$ cat src/rtl/riscv_ctrl_pkg.sv
// Shared encodings for the RISC-V control path (single-cycle and multicycle).
// Latency: n/a (constants, types and a pure helper function only).
// Backpressure: n/a.
// Contents: opcode constants, mux/ALU encodings, multicycle state enum, ImmSrc helper.
package riscv_ctrl_pkg;

  // Opcodes of the supported instruction subset
  localparam logic [6:0] OP_R   = 7'b0110011;
  localparam logic [6:0] OP_I   = 7'b0010011;
  localparam logic [6:0] OP_LW  = 7'b0000011;
  localparam logic [6:0] OP_SW  = 7'b0100011;
  localparam logic [6:0] OP_BEQ = 7'b1100011;
  localparam logic [6:0] OP_JAL = 7'b1101111;
  localparam logic [6:0] OP_LUI = 7'b0110111;

  localparam logic [2:0] ALU_ADD = 3'b000;
  localparam logic [2:0] ALU_SUB = 3'b001;
  localparam logic [2:0] ALU_AND = 3'b010;
  localparam logic [2:0] ALU_OR  = 3'b011;
  localparam logic [2:0] ALU_SLT = 3'b101;
  localparam logic [2:0] ALU_SLL = 3'b110;

  localparam logic [2:0] IMM_I = 3'b000;
  localparam logic [2:0] IMM_S = 3'b001;
  localparam logic [2:0] IMM_B = 3'b010;
  localparam logic [2:0] IMM_J = 3'b011;
  localparam logic [2:0] IMM_U = 3'b100;

  localparam logic [1:0] RES_ALUOUT = 2'b00;
  localparam logic [1:0] RES_DATA   = 2'b01;
  localparam logic [1:0] RES_ALURES = 2'b10;
  localparam logic [1:0] RES_IMM    = 2'b11;

  localparam logic [1:0] SRCA_PC    = 2'b00;
  localparam logic [1:0] SRCA_OLDPC = 2'b01;
  localparam logic [1:0] SRCA_RD1   = 2'b10;

  localparam logic [1:0] SRCB_RD2  = 2'b00;
  localparam logic [1:0] SRCB_IMM  = 2'b01;
  localparam logic [1:0] SRCB_FOUR = 2'b10;

  typedef enum logic [3:0] {
    S_FETCH, S_DECODE, S_EXEC_R, S_EXEC_I, S_ALU_WB,
    S_MEM_ADR, S_MEM_RD, S_MEM_WB, S_MEM_WR,
    S_BRANCH, S_JAL, S_LUI_WB, S_TRAP
  } state_t;

  // Immediate format implied by the opcode; R-type and unknown opcodes fall back to I.
  function automatic logic [2:0] imm_src_of(input logic [6:0] op);
    case (op)
      OP_SW:   return IMM_S;
      OP_BEQ:  return IMM_B;
      OP_JAL:  return IMM_J;
      OP_LUI:  return IMM_U;
      default: return IMM_I;
    endcase
  endfunction

endpackage

$ cat src/rtl/alu_decoder.sv
// ALU operation decode from opcode/funct3/funct7[5].
// Latency: combinational.
// Backpressure: none.
// Ports: opcode, funct3, funct7_5 in; alu_control out.
module alu_decoder
  import riscv_ctrl_pkg::*;
(
  input  logic [6:0] opcode,
  input  logic [2:0] funct3,
  input  logic       funct7_5,
  output logic [2:0] alu_control
);

  always_comb begin
    alu_control = ALU_ADD;
    case (funct3)
      // Bit 30 is part of the immediate for I-type, so only R-type may select SUB.
      3'b000:  alu_control = (opcode == OP_R && funct7_5) ? ALU_SUB : ALU_ADD;
      3'b001:  alu_control = ALU_SLL;
      3'b010:  alu_control = ALU_SLT;
      3'b110:  alu_control = ALU_OR;
      3'b111:  alu_control = ALU_AND;
      default: alu_control = ALU_ADD;
    endcase
  end

endmodule

$ cat src/rtl/multicycle_controller.sv
// Multicycle RISC-V sequencer: fetch/decode/execute/memory/writeback over one shared memory port.
// Latency: 3-5 cycles per instruction with zero-wait memory, +1 per memory wait cycle.
// Backpressure: holds mem_req and address controls until mem_ready; traps after MEM_TIMEOUT wait cycles.
// Ports: clk, rst_n; IR fields opcode/funct3/funct7_5, Zero, mem_ready in;
//        mem_req, datapath mux selects/enables, instr_done pulse, sticky trap out.
module multicycle_controller
  import riscv_ctrl_pkg::*;
#(
  parameter int MEM_TIMEOUT = 255
) (
  input  logic       clk,
  input  logic       rst_n,
  input  logic [6:0] opcode,
  input  logic [2:0] funct3,
  input  logic       funct7_5,
  input  logic       Zero,
  input  logic       mem_ready,
  output logic       mem_req,
  output logic       AdrSrc,
  output logic       MemWrite,
  output logic       IRWrite,
  output logic       PCWrite,
  output logic       RegWrite,
  output logic [1:0] ALUSrcA,
  output logic [1:0] ALUSrcB,
  output logic [2:0] ImmSrc,
  output logic [1:0] ResultSrc,
  output logic [2:0] ALUControl,
  output logic       instr_done,
  output logic       trap
);

  localparam int CNT_W = (MEM_TIMEOUT < 2) ? 1 : $clog2(MEM_TIMEOUT + 1);

  state_t           state, state_nxt;
  logic             run;
  logic [CNT_W-1:0] wait_cnt, wait_cnt_nxt;
  logic [CNT_W:0]   cnt_inc;
  logic [2:0]       dec_alu_control;

  alu_decoder u_alu_decoder (
    .opcode      (opcode),
    .funct3      (funct3),
    .funct7_5    (funct7_5),
    .alu_control (dec_alu_control)
  );

  // run is low during reset and for the first clock after release, so every
  // output (mem_req included) is held at 0 until one full cycle out of reset.
  always_ff @(posedge clk or negedge rst_n) begin
    if (!rst_n) begin
      state    <= S_FETCH;
      wait_cnt <= '0;
      run      <= 1'b0;
    end else begin
      state    <= state_nxt;
      wait_cnt <= wait_cnt_nxt;
      run      <= 1'b1;
    end
  end

  assign cnt_inc = {1'b0, wait_cnt} + (CNT_W + 1)'(1);

  always_comb begin
    state_nxt    = state;
    wait_cnt_nxt = '0;
    mem_req      = 1'b0;
    AdrSrc       = 1'b0;
    MemWrite     = 1'b0;
    IRWrite      = 1'b0;
    PCWrite      = 1'b0;
    RegWrite     = 1'b0;
    ALUSrcA      = SRCA_PC;
    ALUSrcB      = SRCB_RD2;
    ImmSrc       = IMM_I;
    ResultSrc    = RES_ALUOUT;
    ALUControl   = ALU_ADD;
    instr_done   = 1'b0;
    trap         = 1'b0;

    if (run) begin
      case (state)
        S_FETCH: begin
          mem_req   = 1'b1;
          ALUSrcB   = SRCB_FOUR;
          ResultSrc = RES_ALURES;
          if (mem_ready) begin
            IRWrite   = 1'b1;
            PCWrite   = 1'b1;
            state_nxt = S_DECODE;
          end
        end
        S_DECODE: begin
          // ALUOut captures OldPC+imm for the branch/jump target.
          ALUSrcA = SRCA_OLDPC;
          ALUSrcB = SRCB_IMM;
          ImmSrc  = imm_src_of(opcode);
          case (opcode)
            OP_R:         state_nxt = S_EXEC_R;
            OP_I:         state_nxt = S_EXEC_I;
            OP_LW, OP_SW: state_nxt = S_MEM_ADR;
            OP_BEQ:       state_nxt = S_BRANCH;
            OP_JAL:       state_nxt = S_JAL;
            OP_LUI:       state_nxt = S_LUI_WB;
            default:      state_nxt = S_TRAP;
          endcase
        end
        S_EXEC_R: begin
          ALUSrcA    = SRCA_RD1;
          ALUSrcB    = SRCB_RD2;
          ALUControl = dec_alu_control;
          state_nxt  = S_ALU_WB;
        end
        S_EXEC_I: begin
          ALUSrcA    = SRCA_RD1;
          ALUSrcB    = SRCB_IMM;
          ImmSrc     = IMM_I;
          ALUControl = dec_alu_control;
          state_nxt  = S_ALU_WB;
        end
        S_ALU_WB: begin
          ResultSrc  = RES_ALUOUT;
          RegWrite   = 1'b1;
          instr_done = 1'b1;
          state_nxt  = S_FETCH;
        end
        S_MEM_ADR: begin
          ALUSrcA   = SRCA_RD1;
          ALUSrcB   = SRCB_IMM;
          ImmSrc    = (opcode == OP_SW) ? IMM_S : IMM_I;
          state_nxt = (opcode == OP_SW) ? S_MEM_WR : S_MEM_RD;
        end
        S_MEM_RD: begin
          mem_req = 1'b1;
          AdrSrc  = 1'b1;
          if (mem_ready) state_nxt = S_MEM_WB;
        end
        S_MEM_WB: begin
          ResultSrc  = RES_DATA;
          RegWrite   = 1'b1;
          instr_done = 1'b1;
          state_nxt  = S_FETCH;
        end
        S_MEM_WR: begin
          mem_req  = 1'b1;
          MemWrite = 1'b1;
          AdrSrc   = 1'b1;
          if (mem_ready) begin
            instr_done = 1'b1;
            state_nxt  = S_FETCH;
          end
        end
        S_BRANCH: begin
          ALUSrcA    = SRCA_RD1;
          ALUSrcB    = SRCB_RD2;
          ALUControl = ALU_SUB;
          ResultSrc  = RES_ALUOUT;
          PCWrite    = Zero;
          instr_done = 1'b1;
          state_nxt  = S_FETCH;
        end
        S_JAL: begin
          // PC <- target held in ALUOut; ALU forms OldPC+4 for the link write.
          ALUSrcA   = SRCA_OLDPC;
          ALUSrcB   = SRCB_FOUR;
          ResultSrc = RES_ALUOUT;
          PCWrite   = 1'b1;
          state_nxt = S_ALU_WB;
        end
        S_LUI_WB: begin
          ImmSrc     = IMM_U;
          ResultSrc  = RES_IMM;
          RegWrite   = 1'b1;
          instr_done = 1'b1;
          state_nxt  = S_FETCH;
        end
        S_TRAP: begin
          trap = 1'b1;
        end
        default: state_nxt = S_TRAP;
      endcase

      // Wait counting; a stall cycle that brings the count to the limit traps
      // instead of waiting further. mem_ready on that cycle is not a stall.
      if (mem_req && !mem_ready) begin
        wait_cnt_nxt = cnt_inc[CNT_W-1:0];
        if (MEM_TIMEOUT != 0 && cnt_inc == (CNT_W + 1)'(MEM_TIMEOUT))
          state_nxt = S_TRAP;
      end
    end
  end

endmodule

$ cat config.mk
export PLATFORM = asap7
export DESIGN_NAME = multicycle_controller
export DESIGN_NICKNAME = d
export VERILOG_FILES = /design/src/rtl/riscv_ctrl_pkg.sv /design/src/rtl/alu_decoder.sv /design/src/rtl/multicycle_controller.sv
export SDC_FILE = /design/constraint.sdc
export NUM_CORES = 1
export LEC_CHECK = 0
export BUFFER_PORTS_ARGS = -buffer_cell BUFx3_ASAP7_75t_R
export CORE_UTILIZATION = 50
export CORNER = TC
export DETAILED_ROUTE_END_ITERATION = 6
export MAX_ROUTING_LAYER = M5
export PLACE_DENSITY_LB_ADDON = 0.25
export SLEW_MARGIN = 20
export SYNTH_ARGS = -nofsm -noshare
export SYNTH_HDL_FRONTEND = slang
export SYNTH_SLANG_ARGS = --single-unit
$ cat constraint.sdc
# times in ps, capacitances in fF
create_clock -name clk -period 550 [get_ports clk]
set_input_delay 110 -clock clk [delete_from_list [all_inputs] [get_ports clk]]
set_output_delay 110 -clock clk [all_outputs]
set_load 1 [all_outputs]
**Word level (Yosys, flattened, before mapping)**

Index checks and enable logic that the tools add are counted.

- Add/sub/neg operators: 1
- Multipliers: 0
- Div/mod/pow operators: 0
- Magnitude comparators: 0
- Equal/unequal tests: 24
- Shifts and indexed selects: 0
- Multiplexer cells: 42
- Bitwise gates (word level): 0
- Reduce and logical (&&, ||, !) cells: 16

Operators by type and width:

| kind | number |
|---|---|
| 4-bit case mux with 8 select lines | 1 |
| 4-bit two-way mux | 6 |
| 4-bit case mux with 6 select lines | 1 |
| 7-bit by 6-bit equality test with 1-bit output, second input constant | 3 |
| 4-bit equality test, second input constant | 5 |
| 1-bit two-way mux | 18 |
| 4-bit by 3-bit equality test with 1-bit output, second input constant | 4 |
| 8-bit two-way mux | 2 |
| 3-bit case mux with 5 select lines | 1 |
| 7-bit equality test, second input constant | 2 |
| 3-bit case mux with 4 select lines | 1 |
| 3-bit OR reduction | 4 |
| 2-bit OR reduction | 5 |
| 8-bit by 1-bit adder with 9-bit output, second input constant | 1 |
| 9-bit by 8-bit equality test with 1-bit output, second input constant | 1 |
| 3-bit case mux with 3 select lines | 1 |
| 4-bit by 2-bit equality test with 1-bit output, second input constant | 2 |
| 2-bit case mux with 2 select lines | 2 |
| 4-bit OR reduction | 2 |
| 7-bit by 2-bit equality test with 1-bit output, second input constant | 1 |
| 7-bit by 5-bit equality test with 1-bit output, second input constant | 1 |
| 3-bit equality test, second input constant | 2 |
| 2-bit two-way mux | 3 |
| 3-bit two-way mux | 2 |
| other kinds (11) | 12 |

- Flip-flop bits (word level): 13
- Latch bits: 0
- RAM bits: 0
- Bits in read-only memories: 0
- Input bits: 15
- Word-level logic and storage cells: 86
- Memories kept: 0

**Depth between registers and ports, before layout**

Gate-level depths: netlist of the first run.

- Depth in word-level cells: 7
- Mapped depth: 7

**Cells and area by module**

From an unflattened synthesis of the first run, not the netlist that was laid out.

- Cell total of the unflattened synthesis: 161
- Area, all modules: 18.415 um^2

Modules (own cells, without submodules):

| module | instances | cells each | area each (um^2) | seq. area each (um^2) |
|---|---|---|---|---|
| multicycle_controller | 1 | 147 | 17.277 | 4.928 |
| alu_decoder | 1 | 14 | 1.137 | 0.000 |

**Worst setup path after synthesis of the first run**

Ideal clock, no wire load.

- Path type: input to output
- Start point: in opcode[1]
- End point: out ImmSrc[0]
- Arrival time: 260.4 ps
- Required time: 440.0 ps
- Slack: 179.6 ps
- Stages on the path: 6
- Buffers on the path: 0
- Path through: NAND2x1 -> OR4x1 -> OR3x1 -> OR3x1 -> NAND2x1 -> AND3x1

- Cells in the longest elaborated chain, start to end: 4
- Elaborated cells between the ends (all ways): 8
- Classes of those cells: 4 x eq/ne; 4 x mux

Ends and longest elaborated chain:

| element | line | RTL |
|---|---|---|
| start, declared | multicycle_controller.sv:13 | `input logic [6:0] opcode,` |
| 7-bit by 6-bit equality test with 1-bit output, or another cell as far along | riscv_ctrl_pkg.sv:50 | `case (op)` |
| 3-bit case mux with 4 select lines or 1-bit two-way mux (tied branches) | riscv_ctrl_pkg.sv:50, multicycle_controller.sv:130 |  |
| 3-bit case mux with 3 select lines (*) | multicycle_controller.sv:82 | `case (state)` |
| 3-bit two-way mux (*) | multicycle_controller.sv:81 | `if (run) begin` |
| end, declared | multicycle_controller.sv:26 | `output logic [2:0] ImmSrc,` |

Every way passes the cells marked *; elsewhere a longest branch is shown, timed or not.

**Worst setup path after layout of the first run**

- Start point: reg state[2]
- End point: out ImmSrc[1]

- Cells in the longest elaborated chain, start to end: 3
- Elaborated cells between the ends (all ways): 5
- Classes of those cells: 3 x eq/ne; 2 x mux

Ends and longest elaborated chain:

| element | line | RTL |
|---|---|---|
| start, declared | multicycle_controller.sv:35 | `state_t state, state_nxt;` |
| start signal, assigned | multicycle_controller.sv:56 | `state <= state_nxt;` |
| 4-bit equality test, or another cell as far along | multicycle_controller.sv:82 |  |
| 3-bit case mux with 3 select lines (*) | multicycle_controller.sv:82 |  |
| 3-bit two-way mux (*) | multicycle_controller.sv:81 |  |

Marks and branches as above.

==> impl_metrics.ini, run 1 <==
[timing]
maxSlewHeadroom_pct = 59.1
setup_viol = 0
worst_slew_pin_slew_ps = 131
finClkSkew_ps = 3.25
rsz0062_at_grt = false
setup_tns_ps = 0
slew_viol_final = 0
period_needed_ps = 442
clock.fmax_ghz = 2.26
finalHoldViolations = 0
fin_crit_sh_pct = 80.3
whs_ps = 59.6

[cts]
clock_latency_ps = 42
cts_sinks = 13
cts_buffer_depth = 2
ctsResizeCount = 0
hold_buffers = 0
cts-root-buf = BUFx2
htreeDepth = 1
cts-buffers-inserted = 3
tritoncts = built
clkTransAtPathRegs_ps = 24
post_cts.repair.setup_buffers = 0

[logic_synthesis]
synth_area_per_cell_sq_um = 0.116
ys_types = 29
synth_top_area_share_pct = 27.3
ys_seq_area_share_pct = 27.3
syn_area_sq_um = 18.1
yosysTopAreaCell = DFFASRHQNx1
ys_ff_latch = 13
synthArstFlopShare_pct = 100
synth_area_leaders = DFFASRHQNx1, AND3x1, OR3x1, AND2x2, NAND2x1
synth-main-ff-cell = DFFASRHQNx1
synthCells = 155
ys_warn_count = 1

[cells_and_area]
area_delta_synth_final_pct = 25.9
num-fill-cells = 214
diodes = 0
nets = 217
finalInstanceArea_sq_um = 22.7
final_common_cell = BUFx3
final_cell_mix = BUFx3, AND3x1, OR3x1
fin_util_pct = 67.5
drive_above_1_share_pct = 36.3

[pwr]
p_int_w = 0.0000280
combPwrFrac_pct = 21.6
swShare_pct = 33.8
power_switching_w = 0.0000143
finalPower_w = 0.0000424
static-leakage-power_nw = 21.4
clockPowerShare_pct = 38.4
irDropWorstVdd_v = 0.000768
power_frac_seq_pct = 40.0
power.density_nw_per_um2 = 1860

[detailed_routing]
first_pass_iters = 4
wl_m2_um = 146
vias_per_cell = 6.58
drc_errors = 0
wire_per_inst_um = 1.58
wl_m4_um = 37
routed_wl_um = 385
vias = 1599
antenna_left = 0
wl_m3_um = 183
drt_iter0_drc = 35

[critical_path]
worstSetupStartpointType = flop
slowest_delay_ps = 107
r2r_slack_ps = 245
reg2reg_from = state[2]$_DFFE_PN0P_
timing.rr.end = state[3]$_DFFE_PN0P_
cp.arrival_ps = 332
path_cells = NAND2x1, OR3x1, NOR2x1, OA211x2, BUFx3
critPathKind = flop to output port
critPathLaunch = state[2]$_DFFE_PN0P_
r2r_cells = 6
cp-end-kind = output port
critPathRequiredTime_ps = 440
cp_max_fo = 15
slowest_stage = DFFASRHQNx1
crit_buf_inv = 1
cpLargestDelayFamily = simple AND/OR/NAND/NOR gates

[global_routing]
track_usage_pct = 9.73
grt_max_degree = 17
grt_first_pass_wirelength_um = 648
grt_pass1_vias = 1458
grt_overflow_total = 0

[floorplanning]
die_y_um = 8.01
die_area_sq_um = 64.1
initial_core_util_pct = 53.6
rows = 21
die_w_um = 8.01
io_pins = 35
core_sq_um = 33.7

[status]
status = complete, no violations

[placed_design]
port_buffers = 34
place_area_sq_um = 22.4
hpwl_um = 301
place_congestion = 0.535

[worst_hold_path]
hold_class = input pin to asynchronous set/reset pin

[job]
max_cap_violations = 0
[per-layer routing]
| layer | share of wire, % | GRT usage [%] |
|---|---|---|
| M7 | 0 | - |
| M6 | 0 | - |
| M5 | 4.4 | 2.83 |
| M4 | 9.6 | 2.14 |
| M3 | 48 | 13.1 |
| M2 | 38 | 18.6 |
[flip-flops by register name (all words and copies together) (netlist names)]
name,flops
state,4
wait_cnt,8
run,1
[cells in the mapped netlist (5+ instances only)]
library cell / instances
NOR2x1: 5
AND3x1: 15
AO32x1: 5
OA211x2: 5
OR3x1: 15
AO21x1: 13
DFFASRHQNx1: 13
INVx1: 14
AND2x2: 14
NAND2x1: 14
OAI21x1: 5
[power by group through the flow]
stage,logic (W),clock network (W),registers (W)
after floorplan,0.00000411,0,0.0000176
after global placement,0.00000889,0,0.0000175
after detailed placement,0.00000908,0,0.0000175
after CTS,0.00000910,0.0000165,0.0000169
after global routing,0.00000965,0.0000176,0.0000169
final,0.00000916,0.0000163,0.0000169
[cell type report]
type | instances | area, sq um | area share (%)
flip-flops and latches | 13 | 4.93 | 21.7
repair buffers | 35 | 3.06 | 13.5
inverters | 16 | 0.744 | 3.27
tie cells | 14 | 0.612 | 2.69
clock buffers | 4 | 0.292 | 1.28
multi-input cells | 119 | 11.9 | 52.2
well taps | 42 | 1.22 | 5.39
[worst max path at each step]
stage / endpoint / slack, ps / cells past startpoint
after floorplan: ImmSrc[0] / 180 / 6
after global placement: ImmSrc[0] / 138 / 8
after detailed placement: ImmSrc[0] / 134 / 8
after CTS: ImmSrc[1] / 110 / 5
after global routing: ImmSrc[1] / 96 / 5
final: ImmSrc[1] / 108 / 5
[per-stage QoR]
| step | setup slack [ps] | cells |
|---|---|---|
| 3_5_place_dp | 134 | 239 |
| 2_1_floorplan | 180 | 168 |
| 3_3_place_gp | 138 | 239 |
| 6_report | 108 | 243 |
| 4_1_cts | 110 | 243 |
| 5_1_grt | 96.4 | 243 |
[cell families after synthesis]
group | synth area share, %
and+or+nand+nor | 38.9
buffers and inverters | 6.70
xor gates and xnor gates | 4.44
other | 0.242
DFF | 27.3
AOI/OAI and AO/OA | 22.4
No activity file was read; power rests on OpenSTA's default activity.
==> inputs of run 2 (changes only) <==
==> constraint.sdc (replaced) <==
# times in ps, capacitances in fF
create_clock -name clk -period 410 [get_ports clk]
set_input_delay 82 -clock clk [delete_from_list [all_inputs] [get_ports clk]]
set_output_delay 82 -clock clk [all_outputs]
set_load 1 [all_outputs]
==> run 2 against run 1 <==
Effect of this change:
- hold slack got worse by 27 ps
- sequential power rose by 34%
- cell area rose by 1.2%
- first-iteration DRC count rose by 17%
- combinational power increased by 34%
- sequential share of layout area decreased by 0.25 points
- utilization is 0.78 points higher
- worst setup slack got worse by 83 ps
- register-to-register slack got worse by 130 ps
==> impl_metrics.ini, run 2 (synthesized netlist as in run 1, its figures left out) <==
[status]
status = complete, no violations

[detailed_routing]
wl_m4_um = 31
vias = 1657
drt_iter0_drc = 41
drc_errors = 0
wl_m3_um = 212
wire_per_inst_um = 1.67
vias_per_cell = 6.74
routed.top_layer = M5
wl_m2_um = 153
first_pass_iters = 3
antenna_left = 0
routed_wl_um = 412

[placed_design]
hpwl_um = 325
place_congestion = 0.533
port_buffers = 34
placedCellCount = 242

[cts]
cts-buffers-inserted = 3
clock_latency_ps = 41
cts-root-buf = BUFx2
htreeDepth = 1
ctsResizeCount = 0
cts_buffer_depth = 2
tritoncts = built
cts_sinks = 13
clkTransAtPathRegs_ps = 23
hold_buffers = 0
post_cts.repair.setup_buffers = 0

[timing]
maxSlewHeadroom_pct = 72.0
rsz0062_at_grt = false
clock.fmax_ghz = 2.60
worst_slew_pin_slew_ps = 89.7
period_needed_ps = 385
setup_tns_ps = 0
fin_crit_sh_pct = 93.9
finClkSkew_ps = 2.73
setup_viol = 0
whs_ps = 32.5
slew_viol_final = 0
finalHoldViolations = 0

[critical_path]
path_cells = BUFx3, INVx1, NAND2x1, OR3x1, NAND2x1, AND3x1, BUFx3
cp.arrival_ps = 303
slowest_stage = DFFASRHQNx1
reg2reg_from = state[2]$_DFFE_PN0P_
cp-end-kind = output port
r2r_cells = 7
critPathRequiredTime_ps = 328
worstSetupStartpointType = flop
timing.rr.end = state[3]$_DFFE_PN0P_
cp_max_fo = 10
r2r_slack_ps = 113
slowest_delay_ps = 82
critPathKind = flop to output port

[job]
max_cap_violations = 0

[cells_and_area]
final_common_cell = BUFx3
nets = 220
fin_util_pct = 68.3
final_cell_mix = BUFx3, AND3x1, OR3x1
reg_top3 = wait_cnt (8), state (4), run (1)
largest_register_ffs = 8
area_delta_synth_final_pct = 27.4
diodes = 0
drive_above_1_share_pct = 37.3
num-fill-cells = 215
finalNonFillerCells = 246
top_register = wait_cnt

[floorplanning]
rows = 21
core_sq_um = 33.7
die_area_sq_um = 64.1
die_y_um = 8.01
io_pins = 35
initial_core_util_pct = 53.6
die_w_um = 8.01

[global_routing]
grt_max_degree = 14
grt_overflow_total = 0
track_usage_pct = 10.3
grt_pass1_vias = 1565
grt_first_pass_wirelength_um = 694

[pwr]
finalPower_w = 0.0000568
irDropWorstVdd_v = 0.00128
power.density_nw_per_um2 = 2470
static-leakage-power_nw = 22.0

[worst_hold_path]
hold_class = input pin to asynchronous set/reset pin
[run 2: layout make-up]
class / instances / area [sq um] / area share [%]
clock buffers: 4 / 0.292 / 1.27
inverters: 16 / 0.744 / 3.23
multi-input cells: 119 / 11.9 / 51.6
flip-flops and latches: 13 / 4.93 / 21.4
well taps: 42 / 1.22 / 5.33
tie cells: 14 / 0.612 / 2.66
repair buffers: 38 / 3.32 / 14.5
[run 2: critical path: cells and delay by family, from the launching register on]
| kind | cells | cell delay, ps |
|---|---|---|
| DFF | 1 | 82 |
| and+or+nand+nor | 4 | 99 |
| buffers and inverters | 3 | 79 |
[run 2: how the worst max path moves through the flow]
| stage | start | end | cells after the start |
|---|---|---|---|
| global placement | opcode[1] | ImmSrc[0] | 8 |
| floorplan | opcode[1] | ImmSrc[0] | 6 |
| global route | state[2]$_DFFE_PN0P_ | ImmSrc[0] | 7 |
| detailed placement | opcode[1] | ImmSrc[0] | 8 |
| finish | state[2]$_DFFE_PN0P_ | ImmSrc[0] | 7 |
| CTS | state[2]$_DFFE_PN0P_ | ImmSrc[0] | 7 |
[run 2: metrics by stage]
step,worst slack [ps],area (sq um)
after global placement,54.4,22.7
final,25.0,23.0
after detailed placement,51.5,22.7
after floorplan,95.6,18.6
after CTS,26.8,23.0
after global routing,12.7,23.0
[run 2: per-layer routing]
metal,up-vias,GRT usage [%]
M7,-,-
M2,886,17.7
M6,0,-
M1,640,-
M5,0,2.70
M3,109,16.2
M4,22,1.89
[run 2: report_power, final]
part           leakage [nW]  internal [W]   total, W  switching (W)
Combinational          19.8    0.00000506  0.0000123     0.00000721
Sequential             1.99     0.0000227  0.0000227   0.0000000786
Clock                 0.273    0.00000990  0.0000217      0.0000118
